--- src/rtl/pwm_src.sv ---
// Programmable PWM source with double-buffered period/high configuration.
// Optional macro PWM_SRC_CYCLE_CNT_EN builds the completed-period counter on cycle_cnt.
module pwm_src #(
    parameter int unsigned CNT_W      = 32,
    parameter int unsigned DEF_PERIOD = 200,
    parameter int unsigned DEF_HIGH   = 100
) (
    input  logic             clk,
    input  logic             rst_n,
    input  logic             en,
    input  logic [CNT_W-1:0] cfg_period,
    input  logic [CNT_W-1:0] cfg_high,
    input  logic             cfg_load,
    output logic             sig_out,
    output logic             high_pulse,
    output logic             low_pulse,
    output logic             period_done,
    output logic             busy,
    output logic [31:0]      cycle_cnt
);

    typedef enum logic {IDLE, RUN} state_e;

    state_e             state_q, state_d;
    logic [CNT_W-1:0]   cnt_q, cnt_d;
    logic [CNT_W-1:0]   per_a_q, per_a_d;
    logic [CNT_W-1:0]   high_a_q, high_a_d;
    logic [CNT_W-1:0]   per_p_q, per_p_d;
    logic [CNT_W-1:0]   high_p_q, high_p_d;
    logic               pend_valid_q, pend_valid_d;
    logic               sig_q, sig_d;
    logic               high_pulse_q, high_pulse_d;
    logic               low_pulse_q, low_pulse_d;

    logic [CNT_W-1:0]   cfg_per_c, cfg_high_c, pend_per_c, pend_high_c;
    logic               last_cyc;

    // Clamp is applied only on the way into the active registers.
    always_comb begin
        cfg_per_c   = (cfg_period < CNT_W'(2)) ? CNT_W'(2) : cfg_period;
        cfg_high_c  = (cfg_high > cfg_per_c) ? cfg_per_c : cfg_high;
        pend_per_c  = (per_p_q < CNT_W'(2)) ? CNT_W'(2) : per_p_q;
        pend_high_c = (high_p_q > pend_per_c) ? pend_per_c : high_p_q;
        last_cyc    = (cnt_q == per_a_q - CNT_W'(1));
    end

    always_ff @(posedge clk) begin
        if (!rst_n) begin
            state_q      <= IDLE;
            cnt_q        <= '0;
            per_a_q      <= CNT_W'(DEF_PERIOD);
            high_a_q     <= CNT_W'(DEF_HIGH);
            per_p_q      <= CNT_W'(DEF_PERIOD);
            high_p_q     <= CNT_W'(DEF_HIGH);
            pend_valid_q <= 1'b0;
            sig_q        <= 1'b0;
            high_pulse_q <= 1'b0;
            low_pulse_q  <= 1'b0;
        end else begin
            state_q      <= state_d;
            cnt_q        <= cnt_d;
            per_a_q      <= per_a_d;
            high_a_q     <= high_a_d;
            per_p_q      <= per_p_d;
            high_p_q     <= high_p_d;
            pend_valid_q <= pend_valid_d;
            sig_q        <= sig_d;
            high_pulse_q <= high_pulse_d;
            low_pulse_q  <= low_pulse_d;
        end
    end

    always_comb begin
        state_d = state_q;
        case (state_q)
            IDLE:    if (en) state_d = RUN;
            RUN:     if (last_cyc && !en) state_d = IDLE;
            default: state_d = IDLE;
        endcase
    end

    always_comb begin
        cnt_d        = cnt_q;
        per_a_d      = per_a_q;
        high_a_d     = high_a_q;
        per_p_d      = per_p_q;
        high_p_d     = high_p_q;
        pend_valid_d = pend_valid_q;
        sig_d        = 1'b0;
        case (state_q)
            IDLE: begin
                cnt_d = '0;
                if (cfg_load) begin
                    per_a_d      = cfg_per_c;
                    high_a_d     = cfg_high_c;
                    pend_valid_d = 1'b0;
                end
                if (en) sig_d = (high_a_d != '0);
            end
            RUN: begin
                if (last_cyc) begin
                    cnt_d = '0;
                    // A same-cycle load wins over anything already pending.
                    if (cfg_load) begin
                        per_a_d      = cfg_per_c;
                        high_a_d     = cfg_high_c;
                        pend_valid_d = 1'b0;
                    end else if (pend_valid_q) begin
                        per_a_d      = pend_per_c;
                        high_a_d     = pend_high_c;
                        pend_valid_d = 1'b0;
                    end
                    sig_d = en && (high_a_d != '0);
                end else begin
                    cnt_d = cnt_q + CNT_W'(1);
                    sig_d = (cnt_d < high_a_q);
                    if (cfg_load) begin
                        per_p_d      = cfg_period;
                        high_p_d     = cfg_high;
                        pend_valid_d = 1'b1;
                    end
                end
            end
            default: cnt_d = '0;
        endcase
        high_pulse_d = sig_d & ~sig_q;
        low_pulse_d  = ~sig_d & sig_q;
    end

    assign sig_out     = sig_q;
    assign high_pulse  = high_pulse_q;
    assign low_pulse   = low_pulse_q;
    assign busy        = (state_q == RUN);
    assign period_done = (state_q == RUN) && last_cyc;

`ifdef PWM_SRC_CYCLE_CNT_EN
    logic [31:0] cyc_q, cyc_d;

    always_comb begin
        cyc_d = cyc_q;
        if (state_q == RUN && last_cyc) cyc_d = cyc_q + 32'd1;
    end

    always_ff @(posedge clk) begin
        if (!rst_n) cyc_q <= '0;
        else        cyc_q <= cyc_d;
    end

    assign cycle_cnt = cyc_q;
`else
    assign cycle_cnt = '0;
`endif

endmodule

--- config.mk ---
export PLATFORM = asap7
export DESIGN_NAME = pwm_src
export DESIGN_NICKNAME = d
export VERILOG_FILES = /design/src/rtl/pwm_src.sv
export SDC_FILE = /design/constraint.sdc
export NUM_CORES = 1
export LEC_CHECK = 0
export BUFFER_PORTS_ARGS = -buffer_cell BUFx2_ASAP7_75t_R
export CORE_ASPECT_RATIO = 1.25
export CORE_MARGIN = 0.75
export CORE_UTILIZATION = 55
export CORNER = WC
export DETAILED_ROUTE_END_ITERATION = 10
export GPL_TIMING_DRIVEN = 0
export PLACE_DENSITY = 0.74
export SLEW_MARGIN = 20
export SYNTH_ARGS = -nofsm -noshare
export SYNTH_HDL_FRONTEND = slang
export SYNTH_SLANG_ARGS = --single-unit
--- constraint.sdc ---
# times in ps, capacitances in fF
create_clock -name clk -period 1410 [get_ports clk]
set_input_delay 423 -clock clk [delete_from_list [all_inputs] [get_ports clk]]
set_output_delay 423 -clock clk [all_outputs]
set_load 1 [all_outputs]
# Yosys cells after proc, flatten, opt, wreduce, memory -nomap -nowiden
# Index checks and enable logic that the tools add are counted.
dict set report word_totals {
  wordCells 66
  register_bits 165
  out_inout_bits 37
  in_bits 68
}
dict set report op_classes {
  n_mux 29
  reduce_logical 9
  n_eq_ne 5
  n_addsub 2
  bitwise 6
  n_lt_le_gt_ge 5
}
# op count
set op_table {}
lappend op_table {{32-bit 2-to-1 mux} 16}
lappend op_table {{32-bit case mux with 2 select lines} 3}
lappend op_table {{32-bit > comparator} 2}
lappend op_table {{32-bit by 2-bit < comparator with 1-bit output (second input constant)} 2}
lappend op_table {{32-bit nonzero test} 2}
lappend op_table {{32-bit by 1-bit adder with 32-bit output (second input constant)} 1}
lappend op_table {{32-bit equality test} 1}
lappend op_table {{32-bit < comparator} 1}
lappend op_table {{32-bit by 1-bit subtractor with 32-bit output (second input constant)} 1}
lappend op_table {{1-bit 2-to-1 mux} 7}
lappend op_table {{3-bit by 2-bit inequality test with 1-bit output (second input constant)} 2}
lappend op_table {{1-bit case mux with 2 select lines} 3}
lappend op_table {{3-bit AND reduction} 2}
lappend op_table {{1-bit NOT} 4}
lappend op_table {{1-bit logical AND} 3}
lappend op_table {{1-bit AND} 2}
lappend op_table {{2-bit by 1-bit inequality test with 1-bit output (second input constant)} 1}
lappend op_table {{2-bit inequality test (second input constant)} 1}
lappend op_table {{2-bit AND reduction} 1}
lappend op_table {{1-bit logical NOT} 1}

# Longest topological paths before layout
# Gate-level depths: netlist of run 1.
dict set report logic_depth {
  word_depth 14
  depth_mapped 17
  ltp_nobuf 13
}

# Worst setup path before layout of run 1
# Ideal clock, no wire load.
dict set report synth_path {
  path_type {input-to-reg}
  startpoint {input port cfg_period[15]}
  endpoint {register low_pulse_q (netlist: low_pulse)}
  arrival_ps 1218.8
  path_slack_ps 161.1
  path_stages 15
  setup_ps 30.0
  required_ps 1380.0
  path_buffers 2
  path_cell_list {BUFx2 > OR4x1 > OR5x1 > OR4x1 > OA211x2 > OA21x2 > OR5x1 > BUFx6f > AND5x1 > AO221x1 > OR5x1 > OR5x1 > OR4x1 > AND3x2 > NOR3x2}
}
dict set report synth_via {
  elab_chain_cells 13
  word_cells_on_any_way 17
  cone_classes {order compare: 2; mux: 10; bitwise: 2; reduce/logical: 3}
}
# item line
set synth_lines {}
lappend synth_lines {{start, declared} 11} ;# input logic [CNT_W-1:0] cfg_period,
lappend synth_lines {{32-bit by 2-bit < comparator with 1-bit output} 40} ;# cfg_per_c = (cfg_period < CNT_W'(2)) ? CNT_W'(2) : cfg_period;
lappend synth_lines {{32-bit 2-to-1 mux (*)} 40}
lappend synth_lines {{32-bit > comparator} 41} ;# cfg_high_c = (cfg_high > cfg_per_c) ? cfg_per_c : cfg_high;
lappend synth_lines {{32-bit 2-to-1 mux (*)} 41}
lappend synth_lines {{32-bit 2-to-1 mux} 104} ;# if (cfg_load) begin
lappend synth_lines {{32-bit 2-to-1 mux} 101} ;# if (last_cyc) begin
lappend synth_lines {{32-bit 2-to-1 mux} 90} ;# case (state_q)
lappend synth_lines {{32-bit nonzero test} 113} ;# sig_d = en && (high_a_d != '0);
lappend synth_lines {{1-bit logical AND} 113}
lappend synth_lines {{1-bit 2-to-1 mux} 101}
lappend synth_lines {{1-bit case mux with 2 select lines (*)} 90}
lappend synth_lines {{1-bit NOT (*)} 127} ;# low_pulse_d = ~sig_d & sig_q;
lappend synth_lines {{1-bit AND (*)} 127}
lappend synth_lines {{end signal, assigned} 69} ;# low_pulse_q <= low_pulse_d;
lappend synth_lines {{end, declared} 33} ;# logic low_pulse_q, low_pulse_d;
# Mark *: on every way between the ends. The rest lies on a longest branch, timed or not. The select of a mux whose other input is x is not followed.
# A chain may end at the register's enable or synchronous reset.

# Worst setup path in the final report of run 1
dict set report layout_path {
  startpoint {register per_a_q[1]}
  endpoint {output port period_done}
}
dict set report layout_via {
  elab_chain_cells 3
}
# item line
set layout_lines {}
lappend layout_lines {{start, declared} 26} ;# logic [CNT_W-1:0] per_a_q, per_a_d;
lappend layout_lines {{start signal, assigned} 51} ;# per_a_q <= CNT_W'(DEF_PERIOD);
lappend layout_lines {{start signal, assigned} 62} ;# per_a_q <= per_a_d;
lappend layout_lines {{32-bit by 1-bit subtractor with 32-bit output} 44} ;# last_cyc = (cnt_q == per_a_q - CNT_W'(1));
lappend layout_lines {{32-bit equality test} 44}
lappend layout_lines {{1-bit logical AND} 134} ;# assign period_done = (state_q == RUN) && last_cyc;
lappend layout_lines {{end, declared} 17} ;# output logic period_done,
# No other way between the ends.

==> results of run 1 <==
Yosys cell counts (9+ instances only):
| cell | count | area [um^2] |
|---|---|---|
| OR3x1 | 102 | 8.92 |
| NOR2x1 | 40 | 3.50 |
| AOI211x1 | 52 | 9.10 |
| AND4x1 | 51 | 5.21 |
| BUFx2 | 211 | 15.4 |
| DFFHQNx1 | 165 | 48.1 |
| XNOR2x2 | 70 | 11.2 |
| AOI21x1 | 28 | 3.27 |
| OR4x1 | 17 | 1.74 |
| XOR2x2 | 32 | 5.13 |
| NOR3x1 | 9 | 1.44 |
| AOI22x1 | 16 | 2.33 |
| AOI221x1 | 16 | 3.27 |
| INVx1 | 170 | 7.44 |
| AO21x1 | 93 | 8.14 |
| AO211x2 | 13 | 3.03 |
| MAJx2 | 13 | 1.71 |
| OR5x1 | 36 | 4.20 |
| BUFx3 | 16 | 1.40 |
| AND2x2 | 118 | 10.3 |
| AND3x1 | 77 | 6.74 |
| OAI21x1 | 25 | 2.92 |
| OR2x2 | 25 | 2.19 |
| OA21x2 | 63 | 6.43 |
| AO221x1 | 19 | 2.77 |
| OA211x2 | 155 | 18.1 |
| AND5x1 | 37 | 4.32 |
| AO22x1 | 19 | 2.49 |
| NAND2x1 | 141 | 12.3 |
final timing paths:
check                   start     endpoint  slack, ps
setup / recovery   per_a_q[1]  period_done        113
hold / removal    per_a_q[30]  per_a_q[30]         99
setup reg to reg   per_a_q[1]  per_p_q[11]        370
hold reg to reg   per_a_q[30]  per_a_q[30]         99
power groups by stage:
| stage | combinational (uW) | sequential (uW) | clock (uW) |
|---|---|---|---|
| floorplan | 102 | 129 | 0 |
| global placement | 123 | 132 | 0 |
| detailed placement | 124 | 132 | 0 |
| CTS | 124 | 129 | 139 |
| global route | 130 | 129 | 143 |
| finish | 127 | 129 | 139 |
per-stage QoR:
stage	std cells	hold slack, ps	setup WS, ps	util (%)	total power (uW)
after floorplan	1910	87.8	161	-	232
after global placement	2140	94.4	51.3	58.7	255
after global routing	2172	103	82.2	60.9	402
final	2172	98.7	113	60.9	395
after CTS	2172	97.1	102	60.9	392
after detailed placement	2140	96.6	54.1	58.7	256
metal layers:
| metal | wire length [um] | global-route usage, % |
|---|---|---|
| M7 | 0 | 0 |
| M6 | 0 | 0 |
| M5 | 392 | 6.86 |
| M4 | 670 | 2.60 |
| M3 | 3590 | 38.6 |
| M2 | 2050 | 32.7 |
flip-flops by register name (all words and copies together) (netlist names):
name          flops
pend_valid_q      1
low_pulse         1
per_a_q          32
high_pulse        1
busy              1
per_p_q          32
sig_out           1
high_p_q         32
high_a_q         32
cnt_q            32
area by class of cell:
cell class                 count  area (um^2)  share of cell area [%]
clock inverter                 7         1.81                   0.747
tap                          164         4.78                    1.98
multi-input combinational   1315          149                    61.8
sequential                   165         48.1                    19.9
tie                           32         1.40                   0.579
inverter                     170         7.44                    3.07
buffer                       228         16.9                    7.00
timing repair buffer          66         4.81                    1.99
clock buffer                  25         7.14                    2.95
cell families (layout without fill, tap and decap cells):
logic type,after synthesis,in the layout
XOR/XNOR,102,102
buffers and inverters,398,496
other,1,32
AO/OA/AOI/OAI,536,536
AND/OR/NAND/NOR,664,664
flip-flops,165,165
adder cells (fa/ha/maj),13,13
cells in the final DEF (no fill, tap or decap), types with 16 or more instances in the layout:
cell      Yosys  layout
AND2x2      118     118
AND3x1       77      77
AND4x1       51      51
AND5x1       37      37
AO21x1       93      93
AO221x1      19      19
AO22x1       19      19
AOI211x1     52      52
AOI21x1      28      28
AOI221x1     16      16
AOI22x1      16      16
BUFx16f       0      16
BUFx2       211     279
BUFx3        16      16
DFFHQNx1    165     165
INVx1       170     170
NAND2x1     141     141
NOR2x1       40      40
OA211x2     155     155
OA21x2       63      63
OAI21x1      25      25
OR2x2        25      25
OR3x1       102     102
OR4x1        17      17
OR5x1        36      36
TIELOx1       1      32
XNOR2x2      70      70
XOR2x2       32      32
==> run_results.csv, run 1 <==
group,metric,value,unit
sta,setup_viol,0,
placement,place_area,233,um^2
detailed_routing,via_per_inst,8.76,
setup_path,cpPeakStageDelay,114,ps
power_and_ir_drop,power_frac_comb,32.2,%
cts,clk_latency,120,ps
power_and_ir_drop,switchingPower,125,uW
power_and_ir_drop,power.leakage,2.94,uW
yosys,synth.distinct_cells,44,
global_routing,track_usage,16.8,%
setup_path,start_kind,"register",
setup_path,cpMostUsedCell,"AND4x1",
flow_run,max_cap_violations,0,
cts,cts_resized,0,
power_and_ir_drop,internal-power,267,uW
cts,cts_tree,"done",
yosys,synth_adder_area_share,0.768,%
setup_path,arrival,874,ps
status,status,"finished clean",
detailed_routing,ant_nets,0,
setup_path,crit_family,"simple AND/OR/NAND/NOR gates",
setup_path,cp_max_fo,8,
yosys,synth_comb_area_leader,"compound AO/OA/AOI/OAI gates",
power_and_ir_drop,irDropWorstVdd,0.887,mV
power_and_ir_drop,p_per_area,1630,nW/um^2
setup_path,cp_cell_sequence,"AND5x1 -> AND4x1 -> AND5x2 -> AND3x1 -> AO21x1 -> AND4x1 -> AND4x1 -> AND3x1 -> BUFx2 -> BUFx2",
sta,hold_viol,0,
layout,design_area,242,um^2
yosys,synthSimpleGateAreaFrac,28.3,%
sta,slew_viol_final,0,
detailed_routing,first_iter_violations,492,
layout,drive_above_1_share,42.3,%
floorplanning,initial_utilization,55.9,%
setup_path,path_buf_inv,2,
cts,cts_setup_buffers,0,
sta,tns,0,ps
setup_path,r2r_cells,16,
cts,postCtsHoldBufs,0,
cts,htree_num_levels,4,
sta,worst_clock_skew,11.6,ps
setup_path,crit_type,"reg -> out",
yosys,synthCells,1879,
yosys,synth_compound_area_share,30.9,%
yosys,yosysWarnings,1,
floorplanning,io_pins,105,
layout,n_fill_cell,2179,
setup_path,required,987,ps
yosys,synthArstFlopShare,0,%
global_routing,grt_max_degree,17,
global_routing,grt_pass1_vias,16800,
yosys,yosysSeqAreaShare,21.7,%
yosys,syn_avg_cell_area,0.118,um^2
cts,cts_buffers,17,
detailed_routing,wl,6700,um
cts,clk_pin_slew,20,ps
worst_hold_path,hold_class,"reg -> reg",
yosys,synth_flop_cell,"DFFHQNx1",
power_and_ir_drop,switching_share,31.6,%
worst_hold_path,hold_path_depth,1,
global_routing,grt_pass1_wl,9580,um
detailed_routing,via_count,19000,
placement,place_hpwl,5560,um
placement,globalplace.congestion,0.688,
placement,io_buffers,66,
setup_path,end_kind,"primary output",
sta,fin_crit_sh,92.0,%
detailed_routing,drc_errors,0,
layout,area_delta_synth_final,8.96,%
detailed_routing,drt-pass1-iter-count,4,
yosys,netlist_area,222,um^2
floorplanning,rows,82,
yosys,synth-xor-area-share,7.37,%
floorplanning,fp.dieH,24.0,um
sta,max_freq,0.771,GHz
sta,layout_min_cycle_time,1297,ps
setup_path,crit_slowest_cell,"AND5x1",
cts,clk_path_buf_depth,2,
layout,num_antenna_cells,0,
layout,fin_nets,2063,
sta,rsz0062_at_grt,"false",
cts,clock_sinks,165,
power_and_ir_drop,pwr-share-clk,35.2,%
floorplanning,core,397,um^2
detailed_routing,wire_per_inst,3.08,um
sta,worstMarginPinSlew,149,ps
global_routing,grt_overflow,0,
setup_path,cp.depth,10,
yosys,ys_seq_elements,165,
sta,slew_headroom,53.4,%
floorplanning,fp.dieW,19.5,um
floorplanning,die-area,467,um^2
cts,clock-root-buffer,"BUFx8",
power_and_ir_drop,seq_power_share,32.7,%
(Power assumes the default switching activity.)
==> run 2: changes to the inputs <==
Settings changed: BUFFER_PORTS_ARGS -buffer_cell BUFx2_ASAP7_75t_R to -buffer_cell BUFx3_ASAP7_75t_R.
==> run 2 against run 1 <==
Compared with the run above: maximum frequency decreased by 0.72%; cell count decreased by 0.14%; sequential cell count unchanged; critical endpoint unchanged; routed wire length increased by 0.12%; highest routed layer is now M6; combinational power about the same; non-clock buffer count unchanged; worst setup slack got worse by 9.4 ps; clock power decreased by 12%.
==> run_results.csv, run 2 (synthesis gave the netlist of run 1 again) <==
group,metric,value,unit
power_and_ir_drop,irDropWorstVdd,0.886,mV
flow_run,max_cap_violations,0,
cts,clock_sinks,165,
floorplanning,initial_utilization,55.9,%
layout,fin_nets,2063,
floorplanning,rows,82,
cts,cts_setup_buffers,0,
setup_path,end_kind,"primary output",
setup_path,arrival,883,ps
setup_path,required,987,ps
global_routing,grt_max_degree,17,
global_routing,grt_pass1_vias,16900,
cts,cts_buffers,17,
layout,num_antenna_cells,0,
sta,layout_min_cycle_time,1306,ps
sta,holdWs,96.0,ps
global_routing,grt_pass1_wl,9550,um
power_and_ir_drop,power.leakage,2.95,uW
placement,globalplace.congestion,0.695,
detailed_routing,via_count,19200,
sta,setup_viol,0,
power_and_ir_drop,p_per_area,1580,nW/um^2
floorplanning,fp.dieH,24.0,um
placement,io_buffers,66,
cts,clk_latency,121,ps
sta,rsz0062_at_grt,"false",
floorplanning,io_pins,105,
sta,fin_crit_sh,92.6,%
sta,slew_viol_final,0,
cts,cts_resized,0,
cts,clock-root-buffer,"BUFx8",
detailed_routing,via_per_inst,8.84,
layout,drive_above_1_share,42.2,%
floorplanning,core,397,um^2
detailed_routing,wire_per_inst,3.09,um
sta,worst_clock_skew,13.5,ps
cts,clk_path_buf_depth,2,
detailed_routing,drt-pass1-iter-count,4,
floorplanning,die-area,467,um^2
layout,final_cell_mix,"216 x BUFx2, 170 x INVx1, 165 x DFFHQNx1, 155 x OA211x2, 141 x NAND2x1",
cts,cts_tree,"done",
detailed_routing,wl,6710,um
placement,dp_cells,2140,
detailed_routing,first_iter_violations,534,
cts,postCtsHoldBufs,0,
sta,tns,0,ps
global_routing,grt_overflow,0,
floorplanning,fp.dieW,19.5,um
setup_path,start_kind,"register",
detailed_routing,ant_nets,0,
cts,clk_pin_slew,19,ps
status,status,"finished clean",
global_routing,track_usage,16.7,%
layout,area_delta_synth_final,8.44,%
setup_path,cp_max_fo,8,
cts,htree_num_levels,4,
worst_hold_path,hold_class,"reg -> reg",
layout,final_cells,2169,
sta,max_freq,0.766,GHz
sta,slew_headroom,53.8,%
sta,hold_viol,0,
sta,worstMarginPinSlew,148,ps
detailed_routing,drc_errors,0,
setup_path,crit_type,"reg -> out",
layout,final_common_cell,"BUFx2",
placement,place_hpwl,5580,um
-- run 2: cell types whose count changed in the layout (fill, tap and decap cells not counted), sizes merged --
cell and delta:
CKINVDC -5, INV +3, BUF -1
-- run 2: path summary, 6_finish.rpt --
kind               start           end  slack [ps]  cells after the start
max           per_a_q[1]   period_done         104                     10
min reg2reg  per_a_q[30]   per_a_q[30]          96                      1
min          per_a_q[30]   per_a_q[30]          96                      1
max reg2reg   per_a_q[1]  high_p_q[30]         369                     16
-- run 2: area by class of cell --
class,instances,area [um^2]
Tap cell,164,4.78
Multi-Input combinational cell,1315,149
Sequential cell,165,48.1
Inverter,170,7.44
Fill cell,2159,156
Tie cell,32,1.40
Clock buffer,24,6.31
Buffer,228,16.9
Clock inverter,5,0.510
Timing Repair Buffer,66,5.77
-- run 2: power breakdown --
group / internal (uW) / switching [uW]
logic: 61.9 / 63.8
clock network: 75.9 / 47.0
registers: 119 / 10.2
total: 256 / 121
-- run 2: through the flow --
stage          area [um^2]  setup WS (ps)  total power, uW  util, %
5_1_grt                241           79.2              388     60.7
3_5_place_dp           234           53.3              257     58.9
6_report               241            104              380     60.7
4_1_cts                241            102              378     60.7
2_1_floorplan          223            161              232        -
3_3_place_gp           234           53.7              256     58.9
-- run 2: critical path, stage by stage, from the launching register on --
cell and delay [ps]:
DFFHQNx1 112, AND5x1 115, AND4x1 102, AND5x2 94, AND3x1 47, AO21x1 37, AND4x1 56, AND4x1 84
AND3x1 52, BUFx2 32, BUFx3 26
-- run 2: routing by layer --
layer  wire (um)  GRT usage [%]  share of wire (%)  up-vias
M1             -              -                  -     6938
M2          2080           32.0                 31    10400
M3          3560           38.5                 53     1572
M4           669           3.22                 10      278
M5           396           6.80                5.9        8
M6             5              0              0.075        0
M7             0              0                  0        -
==> run 3: changes to the inputs <==
Settings changed: CORE_MARGIN 0.75 to 3, SLEW_MARGIN 20 to unset.
==> run 3 against run 2 <==
Compared with the run above: critical path depth did not move; non-clock buffer count did not move; clock power rose by 7%; sequential cell count did not move; core utilization rose by 0.37 points; hold slack improved by 1.0 ps; via count rose by 0.71%; largest cell class unchanged; sequential power barely moved; cell count barely moved; combinational power barely moved; power rose by 2.4%; global-route usage fell by 4.9 points.
==> run_results.csv, run 3 (synthesis gave the netlist of run 1 again) <==
group,metric,value,unit
sta,worst_clock_skew,13.5,ps
setup_path,cp_max_fo,8,
status,status,"finished clean",
cts,clk_latency,122,ps
layout,final_common_cell,"BUFx2",
layout,final_cell_mix,"211 x BUFx2, 170 x INVx1, 165 x DFFHQNx1, 155 x OA211x2, 141 x NAND2x1",
setup_path,arrival,885,ps
cts,clk_path_buf_depth,2,
global_routing,grt_pass1_vias,16700,
placement,globalplace.congestion,0.674,
detailed_routing,drc_errors,0,
floorplanning,rows,82,
layout,num_antenna_cells,0,
cts,cts_tree,"done",
global_routing,grt_max_degree,17,
detailed_routing,via_count,19300,
layout,multi_input_area,149,um^2
cts,cts_buffers,17,
layout,n_fill_cell,2214,
global_routing,track_usage,11.8,%
cts,cts_setup_buffers,0,
cts,postCtsHoldBufs,0,
floorplanning,io_pins,105,
detailed_routing,ant_nets,0,
cts,clk_pin_slew,20,ps
sta,setup_viol,0,
setup_path,crit_type,"reg -> out",
layout,area_delta_synth_final,9.11,%
global_routing,grt_overflow,0,
cts,clock-root-buffer,"BUFx8",
worst_hold_path,hold_class,"reg -> reg",
detailed_routing,drt-pass1-iter-count,5,
sta,max_freq,0.764,GHz
detailed_routing,via_per_inst,8.89,
placement,io_buffers,66,
detailed_routing,wl_m3,3570,um
floorplanning,initial_utilization,55.9,%
setup_path,end_kind,"primary output",
layout,regArea,48.1,um^2
floorplanning,fp.dieH,28.5,um
layout,final_cells,2171,
placement,place_hpwl,5840,um
setup_path,start_kind,"register",
setup_path,required,987,ps
detailed_routing,wl,6990,um
floorplanning,die-area,682,um^2
sta,hold_viol,0,
flow_run,max_cap_violations,0,
setup_path,cp_cell_sequence,"AND5x1 -> AND4x1 -> AND5x2 -> AND3x1 -> AO21x1 -> AND4x1 -> AND4x1 -> AND3x1 -> BUFx2 -> BUFx3",
detailed_routing,first_iter_violations,490,
floorplanning,fp.dieW,24.0,um
sta,slew_viol_final,0,
sta,slew_headroom,52.7,%
cts,cts_resized,0,
sta,rsz0062_at_grt,"false",
cts,clock_sinks,165,
setup_path,cpPeakStageDelay,113,ps
layout,fin_nets,2063,
power_and_ir_drop,p_per_area,1610,nW/um^2
cts,htree_num_levels,4,
power_and_ir_drop,power.leakage,2.96,uW
layout,drive_above_1_share,42.3,%
sta,layout_min_cycle_time,1308,ps
sta,fin_crit_sh,92.8,%
sta,tns,0,ps
sta,holdWs,97.0,ps
global_routing,grt_pass1_wl,9940,um
power_and_ir_drop,irDropWorstVdd,1.05,mV
placement,dp_cells,2140,
detailed_routing,wire_per_inst,3.22,um
floorplanning,core,397,um^2
setup_path,crit_slowest_cell,"AND5x1",
setup_path,cpMostUsedCell,"AND4x1",
sta,worstMarginPinSlew,151,ps
detailed_routing,route.m4.wl,785,um
detailed_routing,wl_m2,2090,um
power_and_ir_drop,finalPower,390,uW
==> run 3: through the flow <==
stage / area, um^2 / worst slack (ps) / utilization (%)
finish: 242 / 102 / 61.0
global route: 242 / 67.7 / 61.0
CTS: 242 / 98.8 / 61.0
detailed placement: 234 / 52.4 / 58.9
global placement: 234 / 54.8 / 58.9
floorplan: 223 / 161 / -
==> run 3: layout make-up <==
cell class | instances | share of cell area, %
Buffer | 228 | 6.99
Clock buffer | 21 | 2.68
Clock inverter | 10 | 0.746
Inverter | 170 | 3.07
Multi-Input combinational cell | 1315 | 61.7
Sequential cell | 165 | 19.9
Tap cell | 164 | 1.97
Tie cell | 32 | 0.578
Timing Repair Buffer | 66 | 2.38
==> run 3: path summary, 6_finish.rpt <==
| path | startpoint | end | slack (ps) | cells after the start |
|---|---|---|---|---|
| max reg2reg | per_a_q[1] | high_a_q[17] | 370 | 15 |
| min | per_a_q[30] | per_a_q[30] | 97 | 1 |
| max | per_a_q[1] | period_done | 102 | 10 |
| min reg2reg | per_a_q[30] | per_a_q[30] | 97 | 1 |
==> run 3: power by group <==
part	switching, uW	internal [uW]
clock	50.9	81.4
sequential	10.1	119
combinational	63.9	61.9
==> run 3: routing by layer <==
| metal | GRT usage [%] | share of wire [%] |
|---|---|---|
| M2 | 21.6 | 30 |
| M3 | 26.4 | 51 |
| M4 | 3.34 | 11 |
| M5 | 5.71 | 7.7 |
| M6 | 0 | 0 |
| M7 | 0 | 0 |
==> run 3: critical path: cells and delay by family (launching register included) <==
kind	cells	cell delay, ps
buf+inv	2	59
flops	1	111
simple gates	7	553
compound gates	1	35
